The PDK used here is IHP SG13G2 with a modified .lib file: the timing, capacitance and power values were changed, while the .lef, .gds and wire RC files are unchanged. All results below are for the modified .lib, and differ from what the original PDK gives.

## config.mk

```make
export PLATFORM = ihp-sg13g2
export DESIGN_NAME = cordic_rom_ctrl_flat
export DESIGN_NICKNAME = d
export VERILOG_FILES = /design/src/rtl/cordic_rom_ctrl_pkg.sv /design/src/rtl/cordic_rom_ctrl_if.sv /design/src/rtl/cordic_rom_rr_arb.sv /design/src/rtl/cordic_rom_ctrl.sv /design/src/flat_wrapper.sv
export SDC_FILE = /design/constraint.sdc
export NUM_CORES = 1
export LEC_CHECK = 0
export BUFFER_PORTS_ARGS = -buffer_cell sg13g2_buf_2
export CAP_MARGIN = 20
export CORE_ASPECT_RATIO = 0.8
export CORE_UTILIZATION = 42
export CTS_CLUSTER_SIZE = 5
export DETAILED_ROUTE_END_ITERATION = 6
export LIB_FILES = /design/modified/sg13g2_stdcell_typ_1p20V_25C.lib
export PLACE_DENSITY = 0.77
export RECOVER_POWER = 50
export SETUP_SLACK_MARGIN = 0.1
export SLEW_MARGIN = 20
export SYNTH_ARGS = -nofsm -noshare
export SYNTH_HDL_FRONTEND = slang
export SYNTH_SLANG_ARGS = --single-unit
```

## constraint.sdc

```tcl
create_clock -name clk -period 1.7 [get_ports clk]
set_clock_uncertainty 0.15 [all_clocks]
set_input_delay 0.34 -clock clk [delete_from_list [all_inputs] [get_ports clk]]
set_output_delay 0.34 -clock clk [all_outputs]
set_load 0.03 [all_outputs]
```

## src/rtl/cordic_rom_ctrl_pkg.sv

```systemverilog
// Shared types and constants for the CORDIC coefficient ROM controller.
package cordic_rom_ctrl_pkg;

  localparam int unsigned AW_DEF    = 6;
  localparam int unsigned DW_DEF    = 48;
  localparam int unsigned DEPTH_DEF = 64;

  typedef enum logic [1:0] {
    ST_IDLE  = 2'd0,
    ST_LOAD  = 2'd1,
    ST_READY = 2'd2
  } state_t;

  // Polarity of the ROM wen pin, which also steers the MUX_2_6 address select.
  localparam logic ROM_WRITE = 1'b0;
  localparam logic ROM_READ  = 1'b1;

endpackage

```

## src/rtl/cordic_rom_ctrl_if.sv

```systemverilog
// Bundle of loader stream, two channel requests, response and ROM pins.
interface cordic_rom_ctrl_if
  import cordic_rom_ctrl_pkg::*;
#(
  parameter int unsigned AW = AW_DEF,
  parameter int unsigned DW = DW_DEF
);

  logic          load_start;
  logic          load_valid;
  logic [DW-1:0] load_data;
  logic          load_ready;
  logic          loaded;

  logic          req0_valid;
  logic [AW-1:0] req0_addr;
  logic          req0_gnt;
  logic          req1_valid;
  logic [AW-1:0] req1_addr;
  logic          req1_gnt;

  logic          rom_cen;
  logic          rom_wen;
  logic [AW-1:0] rom_index_rea;
  logic [AW-1:0] rom_index_wri;
  logic [DW-1:0] rom_d;
  logic [DW-1:0] rom_q;

  logic          rsp_valid;
  logic          rsp_id;
  logic [DW-1:0] rsp_data;

  // Controller side.
  modport slave (
    input  load_start, load_valid, load_data,
    output load_ready, loaded,
    input  req0_valid, req0_addr, req1_valid, req1_addr,
    output req0_gnt, req1_gnt,
    output rom_cen, rom_wen, rom_index_rea, rom_index_wri, rom_d,
    input  rom_q,
    output rsp_valid, rsp_id, rsp_data
  );

  // Loader, channels and ROM side.
  modport master (
    output load_start, load_valid, load_data,
    input  load_ready, loaded,
    output req0_valid, req0_addr, req1_valid, req1_addr,
    input  req0_gnt, req1_gnt,
    input  rom_cen, rom_wen, rom_index_rea, rom_index_wri, rom_d,
    output rom_q,
    input  rsp_valid, rsp_id, rsp_data
  );

endinterface

```

## src/rtl/cordic_rom_rr_arb.sv

```systemverilog
// Two-requester round-robin arbiter; on a tie the channel not granted last wins.
module cordic_rom_rr_arb (
  input  logic clk,
  input  logic reset,
  input  logic enable,
  input  logic req0,
  input  logic req1,
  output logic gnt0,
  output logic gnt1
);

  logic last_gnt;

  assign gnt0 = enable & req0 & (~req1 | last_gnt);
  assign gnt1 = enable & req1 & (~req0 | ~last_gnt);

  // Starts at 1 so channel 0 wins the first tie.
  always_ff @(posedge clk) begin
    if (reset) begin
      last_gnt <= 1'b1;
    end else if (gnt0 | gnt1) begin
      last_gnt <= gnt1;
    end
  end

endmodule

```

## src/rtl/cordic_rom_ctrl.sv

```systemverilog
// Loads the 64x48 CORDIC coefficient ROM from a stream, then arbitrates
// read access between two channels with a one-cycle registered response.
module cordic_rom_ctrl
  import cordic_rom_ctrl_pkg::*;
#(
  parameter int unsigned AW    = AW_DEF,
  parameter int unsigned DW    = DW_DEF,
  parameter int unsigned DEPTH = DEPTH_DEF
) (
  input  logic             clk,
  input  logic             reset,
  cordic_rom_ctrl_if.slave bus
);

  state_t        state;
  logic [AW-1:0] wr_ptr;
  logic [AW-1:0] rea_q;
  logic          loaded_q;
  logic          rsp_valid_q;
  logic          rsp_id_q;
  logic [DW-1:0] rsp_data_q;

  logic          wr_en;
  logic          rd_en;
  logic          gnt0;
  logic          gnt1;

  // A load_start cycle never accepts a word or grants a read.
  assign wr_en = ~reset & (state == ST_LOAD) & ~bus.load_start & bus.load_valid;
  assign rd_en = ~reset & (state == ST_READY) & ~bus.load_start;

  cordic_rom_rr_arb u_arb (
    .clk    (clk),
    .reset  (reset),
    .enable (rd_en),
    .req0   (bus.req0_valid),
    .req1   (bus.req1_valid),
    .gnt0   (gnt0),
    .gnt1   (gnt1)
  );

  // Load sequencer: IDLE -> LOAD (DEPTH accepts) -> READY, reload on load_start.
  always_ff @(posedge clk) begin
    if (reset) begin
      state    <= ST_IDLE;
      wr_ptr   <= '0;
      loaded_q <= 1'b0;
    end else begin
      case (state)
        ST_IDLE: begin
          loaded_q <= 1'b0;
          if (bus.load_start) begin
            state  <= ST_LOAD;
            wr_ptr <= '0;
          end
        end
        ST_LOAD: begin
          if (bus.load_start) begin
            wr_ptr <= '0;
          end else if (bus.load_valid) begin
            wr_ptr <= wr_ptr + AW'(1);
            if (wr_ptr == AW'(DEPTH - 1)) begin
              state    <= ST_READY;
              loaded_q <= 1'b1;
            end
          end
        end
        ST_READY: begin
          if (bus.load_start) begin
            state    <= ST_LOAD;
            loaded_q <= 1'b0;
            wr_ptr   <= '0;
          end
        end
        default: begin
          state    <= ST_IDLE;
          loaded_q <= 1'b0;
          wr_ptr   <= '0;
        end
      endcase
    end
  end

  // Read response path; rea_q keeps the last granted address on idle cycles.
  always_ff @(posedge clk) begin
    if (reset) begin
      rea_q       <= '0;
      rsp_valid_q <= 1'b0;
      rsp_id_q    <= 1'b0;
      rsp_data_q  <= '0;
    end else begin
      rsp_valid_q <= gnt0 | gnt1;
      if (gnt0 | gnt1) begin
        rea_q      <= bus.rom_index_rea;
        rsp_id_q   <= gnt1;
        rsp_data_q <= bus.rom_q;
      end
    end
  end

  assign bus.load_ready    = ~reset & (state == ST_LOAD) & ~bus.load_start;
  assign bus.loaded        = loaded_q;
  assign bus.req0_gnt      = gnt0;
  assign bus.req1_gnt      = gnt1;

  assign bus.rom_cen       = 1'b1;
  assign bus.rom_wen       = wr_en ? ROM_WRITE : ROM_READ;
  assign bus.rom_index_wri = wr_ptr;
  assign bus.rom_d         = wr_en ? bus.load_data : '0;
  assign bus.rom_index_rea = gnt1 ? bus.req1_addr : (gnt0 ? bus.req0_addr : rea_q);

  assign bus.rsp_valid     = rsp_valid_q;
  assign bus.rsp_id        = rsp_id_q;
  assign bus.rsp_data      = rsp_data_q;

endmodule
```

## src/flat_wrapper.sv

```systemverilog
// flat-port wrapper written by rule: the top's interface ports become plain ports
module cordic_rom_ctrl_flat import cordic_rom_ctrl_pkg::*;
#(
  parameter int unsigned AW    = AW_DEF,
  parameter int unsigned DW    = DW_DEF,
  parameter int unsigned DEPTH = DEPTH_DEF
)
  (clk, reset, bus_load_start, bus_load_valid, bus_load_data, bus_load_ready, bus_loaded, bus_req0_valid, bus_req0_addr, bus_req1_valid, bus_req1_addr, bus_req0_gnt, bus_req1_gnt, bus_rom_cen, bus_rom_wen, bus_rom_index_rea, bus_rom_index_wri, bus_rom_d, bus_rom_q, bus_rsp_valid, bus_rsp_id, bus_rsp_data);
  cordic_rom_ctrl_if #(.AW(AW), .DW(DW)) bus_i ();
  input  logic clk;
  input  logic reset;
  input wire logic [$bits(bus_i.load_start)-1:0] bus_load_start;
  input wire logic [$bits(bus_i.load_valid)-1:0] bus_load_valid;
  input wire logic [$bits(bus_i.load_data)-1:0] bus_load_data;
  output wire logic [$bits(bus_i.load_ready)-1:0] bus_load_ready;
  output wire logic [$bits(bus_i.loaded)-1:0] bus_loaded;
  input wire logic [$bits(bus_i.req0_valid)-1:0] bus_req0_valid;
  input wire logic [$bits(bus_i.req0_addr)-1:0] bus_req0_addr;
  input wire logic [$bits(bus_i.req1_valid)-1:0] bus_req1_valid;
  input wire logic [$bits(bus_i.req1_addr)-1:0] bus_req1_addr;
  output wire logic [$bits(bus_i.req0_gnt)-1:0] bus_req0_gnt;
  output wire logic [$bits(bus_i.req1_gnt)-1:0] bus_req1_gnt;
  output wire logic [$bits(bus_i.rom_cen)-1:0] bus_rom_cen;
  output wire logic [$bits(bus_i.rom_wen)-1:0] bus_rom_wen;
  output wire logic [$bits(bus_i.rom_index_rea)-1:0] bus_rom_index_rea;
  output wire logic [$bits(bus_i.rom_index_wri)-1:0] bus_rom_index_wri;
  output wire logic [$bits(bus_i.rom_d)-1:0] bus_rom_d;
  input wire logic [$bits(bus_i.rom_q)-1:0] bus_rom_q;
  output wire logic [$bits(bus_i.rsp_valid)-1:0] bus_rsp_valid;
  output wire logic [$bits(bus_i.rsp_id)-1:0] bus_rsp_id;
  output wire logic [$bits(bus_i.rsp_data)-1:0] bus_rsp_data;
  assign bus_i.load_start = bus_load_start;
  assign bus_i.load_valid = bus_load_valid;
  assign bus_i.load_data = bus_load_data;
  assign bus_load_ready = bus_i.load_ready;
  assign bus_loaded = bus_i.loaded;
  assign bus_i.req0_valid = bus_req0_valid;
  assign bus_i.req0_addr = bus_req0_addr;
  assign bus_i.req1_valid = bus_req1_valid;
  assign bus_i.req1_addr = bus_req1_addr;
  assign bus_req0_gnt = bus_i.req0_gnt;
  assign bus_req1_gnt = bus_i.req1_gnt;
  assign bus_rom_cen = bus_i.rom_cen;
  assign bus_rom_wen = bus_i.rom_wen;
  assign bus_rom_index_rea = bus_i.rom_index_rea;
  assign bus_rom_index_wri = bus_i.rom_index_wri;
  assign bus_rom_d = bus_i.rom_d;
  assign bus_i.rom_q = bus_rom_q;
  assign bus_rsp_valid = bus_i.rsp_valid;
  assign bus_rsp_id = bus_i.rsp_id;
  assign bus_rsp_data = bus_i.rsp_data;
  cordic_rom_ctrl #(.AW(AW), .DW(DW), .DEPTH(DEPTH)) u_core (.clk(clk), .reset(reset), .bus(bus_i));
endmodule
```

## ihp-sg13g2_excerpts/config.mk

```make
# From ihp-sg13g2/config.mk (excerpt)
# A value set with ?= is a default, which the design's own settings replace.
export DONT_USE_CELLS += \
sg13g2_lgcp_1 \
sg13g2_sighold \
sg13g2_slgcp_1 \
sg13g2_dfrbp_2
export CORE_MARGIN ?= 17.5
export PLACE_DENSITY ?= 0.65
export MIN_ROUTING_LAYER    ?= Metal2
export MAX_ROUTING_LAYER    ?= Metal5
```

## ihp-sg13g2_excerpts/tech.lef

```lef
# From ihp-sg13g2/lef/sg13g2_tech.lef (excerpt)
LAYER Metal2
  TYPE ROUTING ;
  DIRECTION VERTICAL ;
  PITCH 0.48 ;
  WIDTH 0.20 ;
END Metal2
LAYER Metal3
  TYPE ROUTING ;
  DIRECTION HORIZONTAL ;
  PITCH 0.42 ;
  WIDTH 0.20 ;
END Metal3
LAYER Metal4
  TYPE ROUTING ;
  DIRECTION VERTICAL ;
  PITCH 0.48 ;
  WIDTH 0.20 ;
END Metal4
LAYER Metal5
  TYPE ROUTING ;
  DIRECTION HORIZONTAL ;
  PITCH 0.42 ;
  WIDTH 0.20 ;
END Metal5
# From ihp-sg13g2/lef/sg13g2_stdcell.lef (excerpt)
SITE CoreSite
  CLASS CORE ;
  SIZE 0.48 BY 3.78 ;
END CoreSite
```

## ihp-sg13g2_excerpts/setRC.tcl

```tcl
# From ihp-sg13g2/setRC.tcl (excerpt)
# Resistance in kohm and capacitance in pF, per um of wire. Final timing uses extracted values instead.
set_layer_rc -layer Metal2 -resistance 2.53519E-03 -capacitance 1.69121E-04
set_layer_rc -layer Metal3 -resistance 1.54329E-03 -capacitance 1.82832E-04
set_layer_rc -layer Metal4 -resistance 6.31424E-04 -capacitance 1.66454E-04
set_layer_rc -layer Metal5 -resistance 6.84051E-04 -capacitance 8.57431E-05
set_wire_rc -signal -resistance 2.07259E-03 -capacitance 1.73072E-04
set_wire_rc -clock -resistance 2.48603E-03 -capacitance 1.44812E-04
```

## ihp-sg13g2_excerpts/modified/cells.lib

```liberty
/* Modified .lib (not the original IHP SG13G2 values) */
/* An excerpt, not the whole library; the values are the modified ones that the flow read. Cells:
   for some kinds of gate, the type with the most total area after synthesis. It also covers part of
   the worst setup path after synthesis. Some of that path's arcs have their delay table, with only
   the index points near the path's slews and loads. The other tables are samples, cut to their
   first index points. Other cells, attributes and tables are omitted. */
/* /design/modified/sg13g2_stdcell_typ_1p20V_25C.lib (modified) */
library (sg13g2_stdcell_typ_1p20V_25C) {
  delay_model : table_lookup;
  capacitive_load_unit (1,pf);
  leakage_power_unit : "1pW";
  time_unit : "1ns";
  voltage_unit : "1V";
  nom_voltage : 1.2;
  power_lut_template (POWER_7x7ds1) {
    variable_1 : input_transition_time;
    variable_2 : total_output_net_capacitance;
  }
  lu_table_template (TIMING_DELAY_7x7ds1) {
    variable_1 : input_net_transition;
    variable_2 : total_output_net_capacitance;
  }
  power_lut_template (passive_POWER_7x1ds1) {
    variable_1 : input_transition_time;
  }
  cell (sg13g2_a21oi_1) {
    area : 9.072;
    cell_leakage_power : 159.123;
    pin (Y) {
      direction : "output";
      function : "!((A1*A2)+B1)";
      max_capacitance : 0.3;
      timing () {
        related_pin : "A1";
        timing_sense : negative_unate;
        timing_type : combinational;
        cell_rise (TIMING_DELAY_7x7ds1) {
          index_1 ("0.0186, 0.0966, 0.174");
          index_2 ("0.001, 0.0234");
          values ( \
            "0.0548849, 0.209083", \
            "0.0849979, 0.24706", \
            "0.101482, 0.278989" \
          );
        }
      }
      internal_power () {
        related_pin : "B1";
        rise_power (POWER_7x7ds1) {
          index_1 ("0.0186, 0.0966, 0.174");
          index_2 ("0.001, 0.0234, 0.039");
          values ( \
            "0.00315284, 0.00378189, 0.00372386", \
            "0.00306927, 0.00343201, 0.00349954", \
            "0.00328577, 0.00332439, 0.00340805" \
          );
        }
      }
    }
    pin (A1) {
      direction : "input";
      capacitance : 0.00268239;
      rise_capacitance : 0.00265747;
      fall_capacitance : 0.00270731;
    }
    pin (A2) {
      direction : "input";
      capacitance : 0.00271405;
      rise_capacitance : 0.00275528;
      fall_capacitance : 0.00267281;
    }
    pin (B1) {
      direction : "input";
      capacitance : 0.00256168;
      rise_capacitance : 0.00262443;
      fall_capacitance : 0.00249893;
    }
  }
  cell (sg13g2_and2_1) {
    area : 9.072;
    cell_leakage_power : 227.056;
    pin (X) {
      direction : "output";
      function : "(A*B)";
      max_capacitance : 0.3;
      timing () {
        related_pin : "A";
        timing_sense : positive_unate;
        timing_type : combinational;
        cell_rise (TIMING_DELAY_7x7ds1) {
          index_1 ("0.0186, 0.0966, 0.174");
          index_2 ("0.001, 0.0234, 0.039");
          values ( \
            "0.0556899, 0.113469, 0.150179", \
            "0.0827292, 0.141326, 0.177972", \
            "0.100473, 0.159764, 0.1966" \
          );
        }
      }
    }
    pin (A) {
      direction : "input";
      capacitance : 0.0030765;
      rise_capacitance : 0.00307869;
      fall_capacitance : 0.0030743;
    }
    pin (B) {
      direction : "input";
      capacitance : 0.00306871;
      rise_capacitance : 0.00313329;
      fall_capacitance : 0.00300412;
    }
  }
  cell (sg13g2_buf_2) {
    area : 9.072;
    pin (X) {
      direction : "output";
      function : "A";
      max_capacitance : 0.6;
      timing () {
        related_pin : "A";
        timing_sense : positive_unate;
        timing_type : combinational;
        cell_rise (TIMING_DELAY_7x7ds1) {
          index_1 ("0.0186, 0.0966");
          index_2 ("0.001, 0.0468, 0.078");
          values ( \
            "0.0414905, 0.0933895, 0.125776", \
            "0.0691962, 0.121895, 0.154246" \
          );
        }
      }
    }
    pin (A) {
      direction : "input";
      capacitance : 0.00222637;
      rise_capacitance : 0.00226355;
      fall_capacitance : 0.00218919;
    }
  }
  cell (sg13g2_buf_4) {
    area : 14.5152;
    pin (X) {
      direction : "output";
      function : "A";
      max_capacitance : 1.2;
      timing () {
        related_pin : "A";
        timing_sense : positive_unate;
        timing_type : combinational;
        cell_rise (TIMING_DELAY_7x7ds1) {
          index_1 ("0.0186, 0.0966, 0.174");
          index_2 ("0.001, 0.0936");
          values ( \
            "0.0524384, 0.108389", \
            "0.0832959, 0.140122", \
            "0.105131, 0.163787" \
          );
        }
      }
    }
    pin (A) {
      direction : "input";
      capacitance : 0.00314683;
      rise_capacitance : 0.00328032;
      fall_capacitance : 0.00301334;
    }
  }
  cell (sg13g2_buf_8) {
    area : 23.5872;
    cell_leakage_power : 1745.58;
    pin (X) {
      direction : "output";
      function : "A";
      max_capacitance : 2.4;
    }
    pin (A) {
      direction : "input";
      capacitance : 0.00728091;
      rise_capacitance : 0.00740252;
      fall_capacitance : 0.00715931;
    }
  }
  cell (sg13g2_dfrbpq_1) {
    area : 48.9888;
    cell_leakage_power : 1271.18;
    pin (Q) {
      direction : "output";
      function : "IQ";
      max_capacitance : 0.3;
      timing () {
        related_pin : "CLK";
        timing_sense : non_unate;
        timing_type : rising_edge;
        cell_rise (TIMING_DELAY_7x7ds1) {
          index_1 ("0.0186, 0.0966");
          index_2 ("0.001, 0.0234, 0.039");
          values ( \
            "0.123486, 0.175029, 0.209249", \
            "0.153168, 0.205165, 0.239476" \
          );
        }
      }
    }
    pin (CLK) {
      direction : "input";
      capacitance : 0.00268659;
      rise_capacitance : 0.00288027;
      fall_capacitance : 0.00246063;
      internal_power () {
        rise_power (passive_POWER_7x1ds1) {
          index_1 ("0.0186, 0.0966, 0.174");
          values ( \
            "0.0121515, 0.0117266, 0.0117556" \
          );
        }
      }
    }
    pin (D) {
      direction : "input";
      capacitance : 0.00137703;
      rise_capacitance : 0.00136724;
      fall_capacitance : 0.00138683;
    }
    pin (RESET_B) {
      direction : "input";
      capacitance : 0.00493406;
      rise_capacitance : 0.00494369;
      fall_capacitance : 0.00492603;
    }
    ff (IQ,IQN) {
      clear : "RESET_B'";
      clocked_on : "CLK";
      next_state : "D";
    }
  }
  cell (sg13g2_inv_1) {
    area : 5.4432;
    cell_leakage_power : 90.0946;
    pin (Y) {
      direction : "output";
      function : "!(A)";
      max_capacitance : 0.3;
    }
    pin (A) {
      direction : "input";
      capacitance : 0.00324022;
      rise_capacitance : 0.0032987;
      fall_capacitance : 0.00318175;
    }
  }
  cell (sg13g2_inv_8) {
    area : 18.144;
    pin (Y) {
      direction : "output";
      function : "!(A)";
      max_capacitance : 2.4;
      timing () {
        related_pin : "A";
        timing_sense : negative_unate;
        timing_type : combinational;
        cell_rise (TIMING_DELAY_7x7ds1) {
          index_1 ("0.0186, 0.0966");
          index_2 ("0.001, 0.1872, 0.312");
          values ( \
            "0.0132287, 0.0685486, 0.103745", \
            "0.0243402, 0.102882, 0.139502" \
          );
        }
      }
    }
    pin (A) {
      direction : "input";
      capacitance : 0.0253693;
      rise_capacitance : 0.0258229;
      fall_capacitance : 0.0249157;
    }
  }
  cell (sg13g2_nand2_1) {
    area : 7.2576;
    cell_leakage_power : 200.677;
    pin (Y) {
      direction : "output";
      function : "!(A*B)";
      max_capacitance : 0.3;
      internal_power () {
        related_pin : "B";
        rise_power (POWER_7x7ds1) {
          index_1 ("0.0186, 0.0966");
          index_2 ("0.001, 0.0234");
          values ( \
            "0.00243605, 0.0026203", \
            "0.00224554, 0.0024503" \
          );
        }
      }
    }
    pin (A) {
      direction : "input";
      capacitance : 0.00354969;
      rise_capacitance : 0.003601;
      fall_capacitance : 0.00349839;
    }
    pin (B) {
      direction : "input";
      capacitance : 0.00366309;
      rise_capacitance : 0.00380812;
      fall_capacitance : 0.00351805;
    }
  }
  cell (sg13g2_nand3_1) {
    area : 9.072;
    pin (Y) {
      direction : "output";
      function : "!(A*B*C)";
      max_capacitance : 0.3;
      timing () {
        related_pin : "C";
        timing_sense : negative_unate;
        timing_type : combinational;
        cell_fall (TIMING_DELAY_7x7ds1) {
          index_1 ("0.0186, 0.0966");
          index_2 ("0.001, 0.0234");
          values ( \
            "0.0582941, 0.196363", \
            "0.0845508, 0.228238" \
          );
        }
      }
    }
    pin (A) {
      direction : "input";
      capacitance : 0.00354212;
      rise_capacitance : 0.00358636;
      fall_capacitance : 0.00349787;
    }
    pin (B) {
      direction : "input";
      capacitance : 0.00370167;
      rise_capacitance : 0.00383134;
      fall_capacitance : 0.00357201;
    }
    pin (C) {
      direction : "input";
      capacitance : 0.00366438;
      rise_capacitance : 0.00381331;
      fall_capacitance : 0.00351545;
    }
  }
  cell (sg13g2_nor2_1) {
    area : 7.2576;
    cell_leakage_power : 121.898;
    pin (Y) {
      direction : "output";
      function : "!(A+B)";
      max_capacitance : 0.3;
      timing () {
        related_pin : "B";
        timing_sense : negative_unate;
        timing_type : combinational;
        cell_rise (TIMING_DELAY_7x7ds1) {
          index_1 ("0.0186, 0.0966");
          index_2 ("0.001, 0.0234, 0.039");
          values ( \
            "0.0361526, 0.171242, 0.263137", \
            "0.0594847, 0.207252, 0.299249" \
          );
        }
        cell_fall (TIMING_DELAY_7x7ds1) {
          index_1 ("0.0186, 0.0966");
          index_2 ("0.001, 0.0234");
          values ( \
            "0.0223775, 0.0752154", \
            "0.0440604, 0.122177" \
          );
        }
      }
    }
    pin (A) {
      direction : "input";
      capacitance : 0.00249336;
      rise_capacitance : 0.00246999;
      fall_capacitance : 0.00251673;
    }
    pin (B) {
      direction : "input";
      capacitance : 0.00239363;
      rise_capacitance : 0.00245407;
      fall_capacitance : 0.00233318;
    }
  }
  cell (sg13g2_o21ai_1) {
    area : 9.072;
    cell_leakage_power : 330.53;
    pin (Y) {
      direction : "output";
      function : "!((A1+A2)*B1)";
      max_capacitance : 0.3;
      timing () {
        related_pin : "A1";
        timing_sense : negative_unate;
        timing_type : combinational;
        cell_rise (TIMING_DELAY_7x7ds1) {
          index_1 ("0.0186, 0.0966, 0.174");
          index_2 ("0.001, 0.0234, 0.039");
          values ( \
            "0.0487943, 0.163248, 0.241618", \
            "0.0696043, 0.186903, 0.265481", \
            "0.0831353, 0.207148, 0.286013" \
          );
        }
      }
    }
    pin (A1) {
      direction : "input";
      capacitance : 0.00411329;
      rise_capacitance : 0.0042263;
      fall_capacitance : 0.00400028;
    }
    pin (A2) {
      direction : "input";
      capacitance : 0.00407553;
      rise_capacitance : 0.0043036;
      fall_capacitance : 0.00384747;
    }
    pin (B1) {
      direction : "input";
      capacitance : 0.00391575;
      rise_capacitance : 0.00402554;
      fall_capacitance : 0.00380596;
    }
  }
  cell (sg13g2_or2_1) {
    area : 9.072;
    cell_leakage_power : 147.066;
    pin (X) {
      direction : "output";
      function : "(A+B)";
      max_capacitance : 0.3;
      timing () {
        related_pin : "B";
        timing_sense : positive_unate;
        timing_type : combinational;
        cell_rise (TIMING_DELAY_7x7ds1) {
          index_1 ("0.0186, 0.0966");
          index_2 ("0.001, 0.0234");
          values ( \
            "0.0678479, 0.153161", \
            "0.112274, 0.198493" \
          );
        }
      }
    }
    pin (A) {
      direction : "input";
      capacitance : 0.00229594;
      rise_capacitance : 0.00228715;
      fall_capacitance : 0.00230472;
    }
    pin (B) {
      direction : "input";
      capacitance : 0.00213632;
      rise_capacitance : 0.00218453;
      fall_capacitance : 0.0020881;
    }
  }
  cell (sg13g2_tiehi) {
    area : 7.2576;
    cell_leakage_power : 167.23;
    pin (L_HI) {
      direction : "output";
      function : "1";
    }
  }
}
```

# results with the modified .lib
# Use of the excerpt's cells after synthesis
[synth_cell_usage] cell="dfrbpq_1" count=66 total_area_um2=3233.3
[synth_cell_usage] cell="nand2_1" count=102 total_area_um2=740.3
[synth_cell_usage] cell="a21oi_1" count=62 total_area_um2=562.5
[synth_cell_usage] cell="and2_1" count=49 total_area_um2=444.5
[synth_cell_usage] cell="buf_8" count=5 total_area_um2=117.9
[synth_cell_usage] cell="nor2_1" count=15 total_area_um2=108.9
[synth_cell_usage] cell="buf_2" count=10 total_area_um2=90.7
[synth_cell_usage] cell="buf_4" count=6 total_area_um2=87.1
[synth_cell_usage] cell="o21ai_1" count=8 total_area_um2=72.6
[synth_cell_usage] cell="inv_1" count=5 total_area_um2=27.2
[synth_cell_usage] cell="nand3_1" count=3 total_area_um2=27.2
[synth_cell_usage] cell="inv_8" count=1 total_area_um2=18.1
[synth_cell_usage] cell="or2_1" count=2 total_area_um2=18.1
[synth_cell_usage] cell="tiehi" count=1 total_area_um2=7.3
[synth_cell_usage] cell="other types (15)" count=58 total_area_um2=653.1
[synth_cell_usage] cell="total" count=393 total_area_um2=6208.8

# Cell delays on the worst setup path before layout
# No wires, ideal clock.
[synth_path_start] path_kind="input to output" input_arrival_ns=0.3400
[synth_path_arcs] cell="buf_2" pins="A->X" edges="rise->rise" input_transition_ns=0.0000 load_pF=0.0319 cell_delay_ns=0.0697
[synth_path_arcs] cell="or2_1" pins="B->X" edges="rise->rise" input_transition_ns=0.0552 load_pF=0.0038 cell_delay_ns=0.0995
[synth_path_arcs] cell="nand3_1" pins="C->Y" edges="rise->fall" input_transition_ns=0.0356 load_pF=0.0030 cell_delay_ns=0.0765
[synth_path_arcs] cell="buf_4" pins="A->X" edges="fall->fall" input_transition_ns=0.0636 load_pF=0.0364 cell_delay_ns=0.0805
[synth_path_arcs] cell="inv_8" pins="A->Y" edges="fall->rise" input_transition_ns=0.0321 load_pF=0.0396 cell_delay_ns=0.0274
[synth_path_arcs] cell="buf_4" pins="A->X" edges="rise->rise" input_transition_ns=0.0242 load_pF=0.0275 cell_delay_ns=0.0707
[synth_path_arcs] cell="nor2_1" pins="B->Y" edges="rise->fall" input_transition_ns=0.0329 load_pF=0.0046 cell_delay_ns=0.0357
[synth_path_arcs] cell="nor2_1" pins="B->Y" edges="fall->rise" input_transition_ns=0.0256 load_pF=0.0300 cell_delay_ns=0.2134
[synth_path_end] arrival_ns=1.0135 t_required_ns=1.2100 setup_slack_ns=0.1965

# results with the modified .lib
==> flow_results.org <==
** Status
- The flow ran to the end, but the final reports show violations.
- Failing checks :: fanout limit

** Worst setup path
- Largest fanout of any net on the critical path :: 8
- Crit path capture type :: output port
- Worst setup slack for register-to-register paths :: 0.39 ns
- On the critical path, the stage with the largest delay is an instance of sg13g2_dfrbpq_1.
- Critical path type :: flop to output port
- On the worst path, the slowest cell contributes a delay of 0.17 ns.
- Worst path arrival time :: 1.05 ns
- Measured in cells, the most critical reg-to-reg path has a length of 8.
- Source of the worst register-to-register timing path :: u_core.state[1]
- Largest delay contributor family on the critical path :: simple AND/OR/NAND/NOR gates
- Library cell appearing most often on the critical path :: sg13g2_buf_2
- Buf/Inv on CP :: 4
- Traced cell by cell, the critical path runs through nor2b_2, nand3_1, buf_2, inv_8, buf_2, nor2_1, nor2_1, buf_2.
- The worst setup path is launched from a flop.
- The endpoint identified for the worst register-to-register timing path is u_core.bus.rsp_data[10].
- STA puts the critical path data required time at 1.21 ns.

** Global routing
- The initial antenna violation count was 0.
- The via count of the first global-routing pass was 3882.
- Pin count of the biggest net entering global routing :: 17
- The total overflow left after global routing is 0.
- Aggregate global-route resource usage :: 0.1003
- The first global-routing pass estimated 27220 µm of wire.

** Finish
- In the final layout, flip-flops and latches occupy 0.003235 mm².
- In the final layout, the share of cells above drive strength 1 is 0.3043.
- The number of antenna diodes in the final layout is 0.
- Filler cells :: 792
- The final layout contains 838 nets.
- Layout-stage area growth over the synthesis result :: 49.01%
- After routing the design area is 0.009252 mm².
- In the final layout, the multi-input gates occupy 0.002558 mm².

** Pwr
- The worst-case IR drop observed on VDD is 0.009681 V.
- Static Leak :: 0.9841 µW
- The internal power of the cells totals 3575 µW.
- Register share of total power :: 0.561
- P_sw :: 580.9 µW
- Gate power share :: 0.058
- Of the total power, the share spent switching nets is 0.1397.
- Dividing total power by cell area gives a power density of 449.3 mW/mm².
- Of the total power, the clock network draws 0.381.

** CTS
- # clock sinks :: 66
- Clock root cell :: sg13g2_buf_4
- Clock tree from TritonCTS :: done
- Worst-skew pair later-pin latency :: 0.22 ns
- Post-CTS clock slew at the launch and capture registers of the worst setup and hold paths :: 0.02 ns
- The H-tree was split into 4 levels.
- Buffers inserted during clock tree synthesis total 17.
- Max clock buf depth :: 2

** Synth
- Dominant cell type by area after synthesis :: sg13g2_dfrbpq_1
- In this run, synthesis produced a sequential element count of 66.
- Synthesis produced a netlist whose cell count is 393.
- In this run the cell area of the synthesized design comes to 0.006209 mm².
- Distinct cells, synth :: 29
- Seq/Total Area, Yosys :: 0.5208
- For this run, the number of Yosys warnings is 1.
- For this run, the leading register cell type out of synthesis is sg13g2_dfrbpq_1.
- After synthesis, the cell types taking the most area are sg13g2_dfrbpq_1 52%, sg13g2_nand2_1 12%, sg13g2_a21oi_1 9.1%.
- Share of the synthesized area in the top cell type :: 0.5208
- Counting instances in the post-synthesis netlist gives the leading cell types as 102 x sg13g2_nand2_1, 66 x sg13g2_dfrbpq_1, 62 x sg13g2_a21oi_1.
- By instance count, the leading cell after synthesis is sg13g2_nand2_1.
- Avg Inst Size Synth :: 15.80 µm²

** Routing
- The detailed router placed 3701 vias in this run.
- In this run the remaining antenna-violating nets after routing total 0.
- Number of remaining DRC errors :: 0
- Routed length on Metal4 :: 373 µm
- For this block, wires on Metal2 add up to 9599 µm.
- Wires add up to 18120 µm.
- Via count normalized by instance count :: 5.029
- The first detailed-routing pass took 4 iterations.
- For this block, the initial DRC count from the detailed router was 183.
- Per-cell routed wire length :: 24.63 µm
- Metal3 WL post-DR :: 8151 µm

** Worst hold path
- Worst hold path endpoint :: u_core.bus.rsp_data[32]
- Hold WC Path Type :: flop to flop
- The startpoint identified for the worst hold timing path is u_core.bus.rsp_data[32].
- Depth of the worst hold-timing path :: 2

** STA
- Dividing the final minimum period by the clock period gives 0.9045.
- Headroom to the max-slew limit came out at 0.9081.
- Number of max-fanout violations in the final report :: 1
- The number of hold violations in the final report is 0.
- The smallest clock period supported by the final layout is computed as 1.538 ns.
- For the pin with the worst max-slew slack, the measured transition is 0.2305 ns.
- Final TNS setup :: 0 ns
- Setup repair after global routing could not meet its margin everywhere.
- Maximum clock frequency :: 650.3 MHz
- Slew Viols, Final :: 0
- Final setup vio count :: 0

** Die
- The flow inserted 0 tap cells.
- The die is 143.8 µm tall.
- Area of the die :: 0.02457 mm²
- Chip width :: 170.9 µm
- 230 I/O pins were placed.
- The floorplan has 28 rows.
- Initial cell density of the core :: 0.4334
- The floorplan step defined a core boundary enclosing 0.01433 mm².

** Place
- Post-placement cell area :: 0.008684 mm²
- Sum of net half-perimeters after detailed placement :: 15430 µm
- Port buffering added 228 buffers.
- At the end of routability-driven placement, the weighted congestion stood at 0.6765.

** Flow run
- Across the run, the number of max-cap violations was 0.
power by group through the flow:
stage                     sequential (µW)  combinational, µW  clock [µW]
after floorplan                      2350                105           0
after global placement               2350                231           0
after detailed placement             2350                235           0
after CTS                            2330                236        1610
after global routing                 2330                261        1690
final                                2330                241        1590
routing by layer:
layer,GRT usage,share of wire,up-vias
Metal1,-,-,1951
Metal3,0.1578,0.45,66
Metal5,0,0,-
Metal2,0.2544,0.53,1684
Metal4,0.0007628,0.021,0
sequential cells by signal, indices dropped and copies added (netlist names):
register	count
u_core.bus.rom_index_wri	6
u_core.bus.rsp_id	1
u_core.bus.rsp_data	48
u_core.u_arb.last_gnt	1
u_core.rea_q	6
u_core.bus.rsp_valid	1
u_core.state	2
u_core.bus.loaded	1
placed cells by master, fill, tap and decap left out, types with 2 or more instances in the layout:
master	synthesis	routed
sg13g2_tiehi	1	67
sg13g2_a21oi_2	1	5
sg13g2_o21ai_1	8	8
sg13g2_buf_1	8	95
sg13g2_buf_4	6	15
sg13g2_nand3b_1	15	15
sg13g2_or2_1	2	2
sg13g2_buf_2	10	181
sg13g2_nand2b_1	4	3
sg13g2_nor2b_1	5	5
sg13g2_dfrbpq_1	66	65
sg13g2_nand3_1	3	3
sg13g2_inv_1	5	5
sg13g2_and2_1	49	49
sg13g2_nor2_1	15	15
sg13g2_a221oi_1	2	2
sg13g2_and4_1	2	2
sg13g2_nand2_1	102	102
sg13g2_nor3_1	11	10
sg13g2_a21o_1	3	3
sg13g2_nor2_2	2	2
sg13g2_a21oi_1	62	58
sg13g2_buf_8	5	16
worst max-delay path by stage:
stage                     slack (ns)              endpoint  depth (start not counted)            start
after floorplan                 0.20  bus_rom_index_rea[0]                          8   bus_req1_valid
after CTS                       0.12          bus_rom_d[5]                          7  u_core.state[0]
after detailed placement        0.15  bus_rom_index_rea[1]                          9            reset
after global placement          0.17          bus_rom_d[6]                          8   bus_load_start
final                           0.16  bus_rom_index_rea[1]                          8  u_core.state[1]
after global routing            0.04  bus_rom_index_rea[1]                          8  u_core.state[1]
kinds of logic after synthesis:
kind of cell,synth area share
buffers and inverters,0.07160
AO/OA/AOI/OAI,0.1172
AND/OR/NAND/NOR,0.2893
other,0.001169
flip-flops,0.5208
tightest hold or removal path, stage by stage (launching register included):
cell             delay, ns
sg13g2_dfrbpq_1       0.14
sg13g2_nand2_1        0.03
sg13g2_a21oi_1        0.06
layout make-up:
class,instances,share of cell area
Sequential cell,66,0.3497
Multi-Input combinational cell,290,0.2765
Timing Repair Buffer,276,0.2520
Clock buffer,31,0.06433
Tie cell,67,0.05256
Inverter,6,0.004903
per-stage QoR:
stage                       util  std cells  hold WS, ns  total power, µW  setup WS, ns
after floorplan                -        459       0.1016             2455        0.1965
after global placement    0.6061        700      0.09892             2576        0.1667
after detailed placement  0.6061        700       0.1035             2581        0.1524
after CTS                 0.6487        733       0.1093             4178        0.1172
after global routing      0.6458        736       0.1071             4280       0.04026
final                     0.6458        736       0.1064             4156        0.1623
repair_timing:
action / CTS / global route
setup endpoints to repair: 2 / 40
hold buffers: 0 / 0
setup buffers: 2 / 3
pin swaps: 0 / 2
resized for setup: 0 / 11
Power figures use the tool's default switching activity.
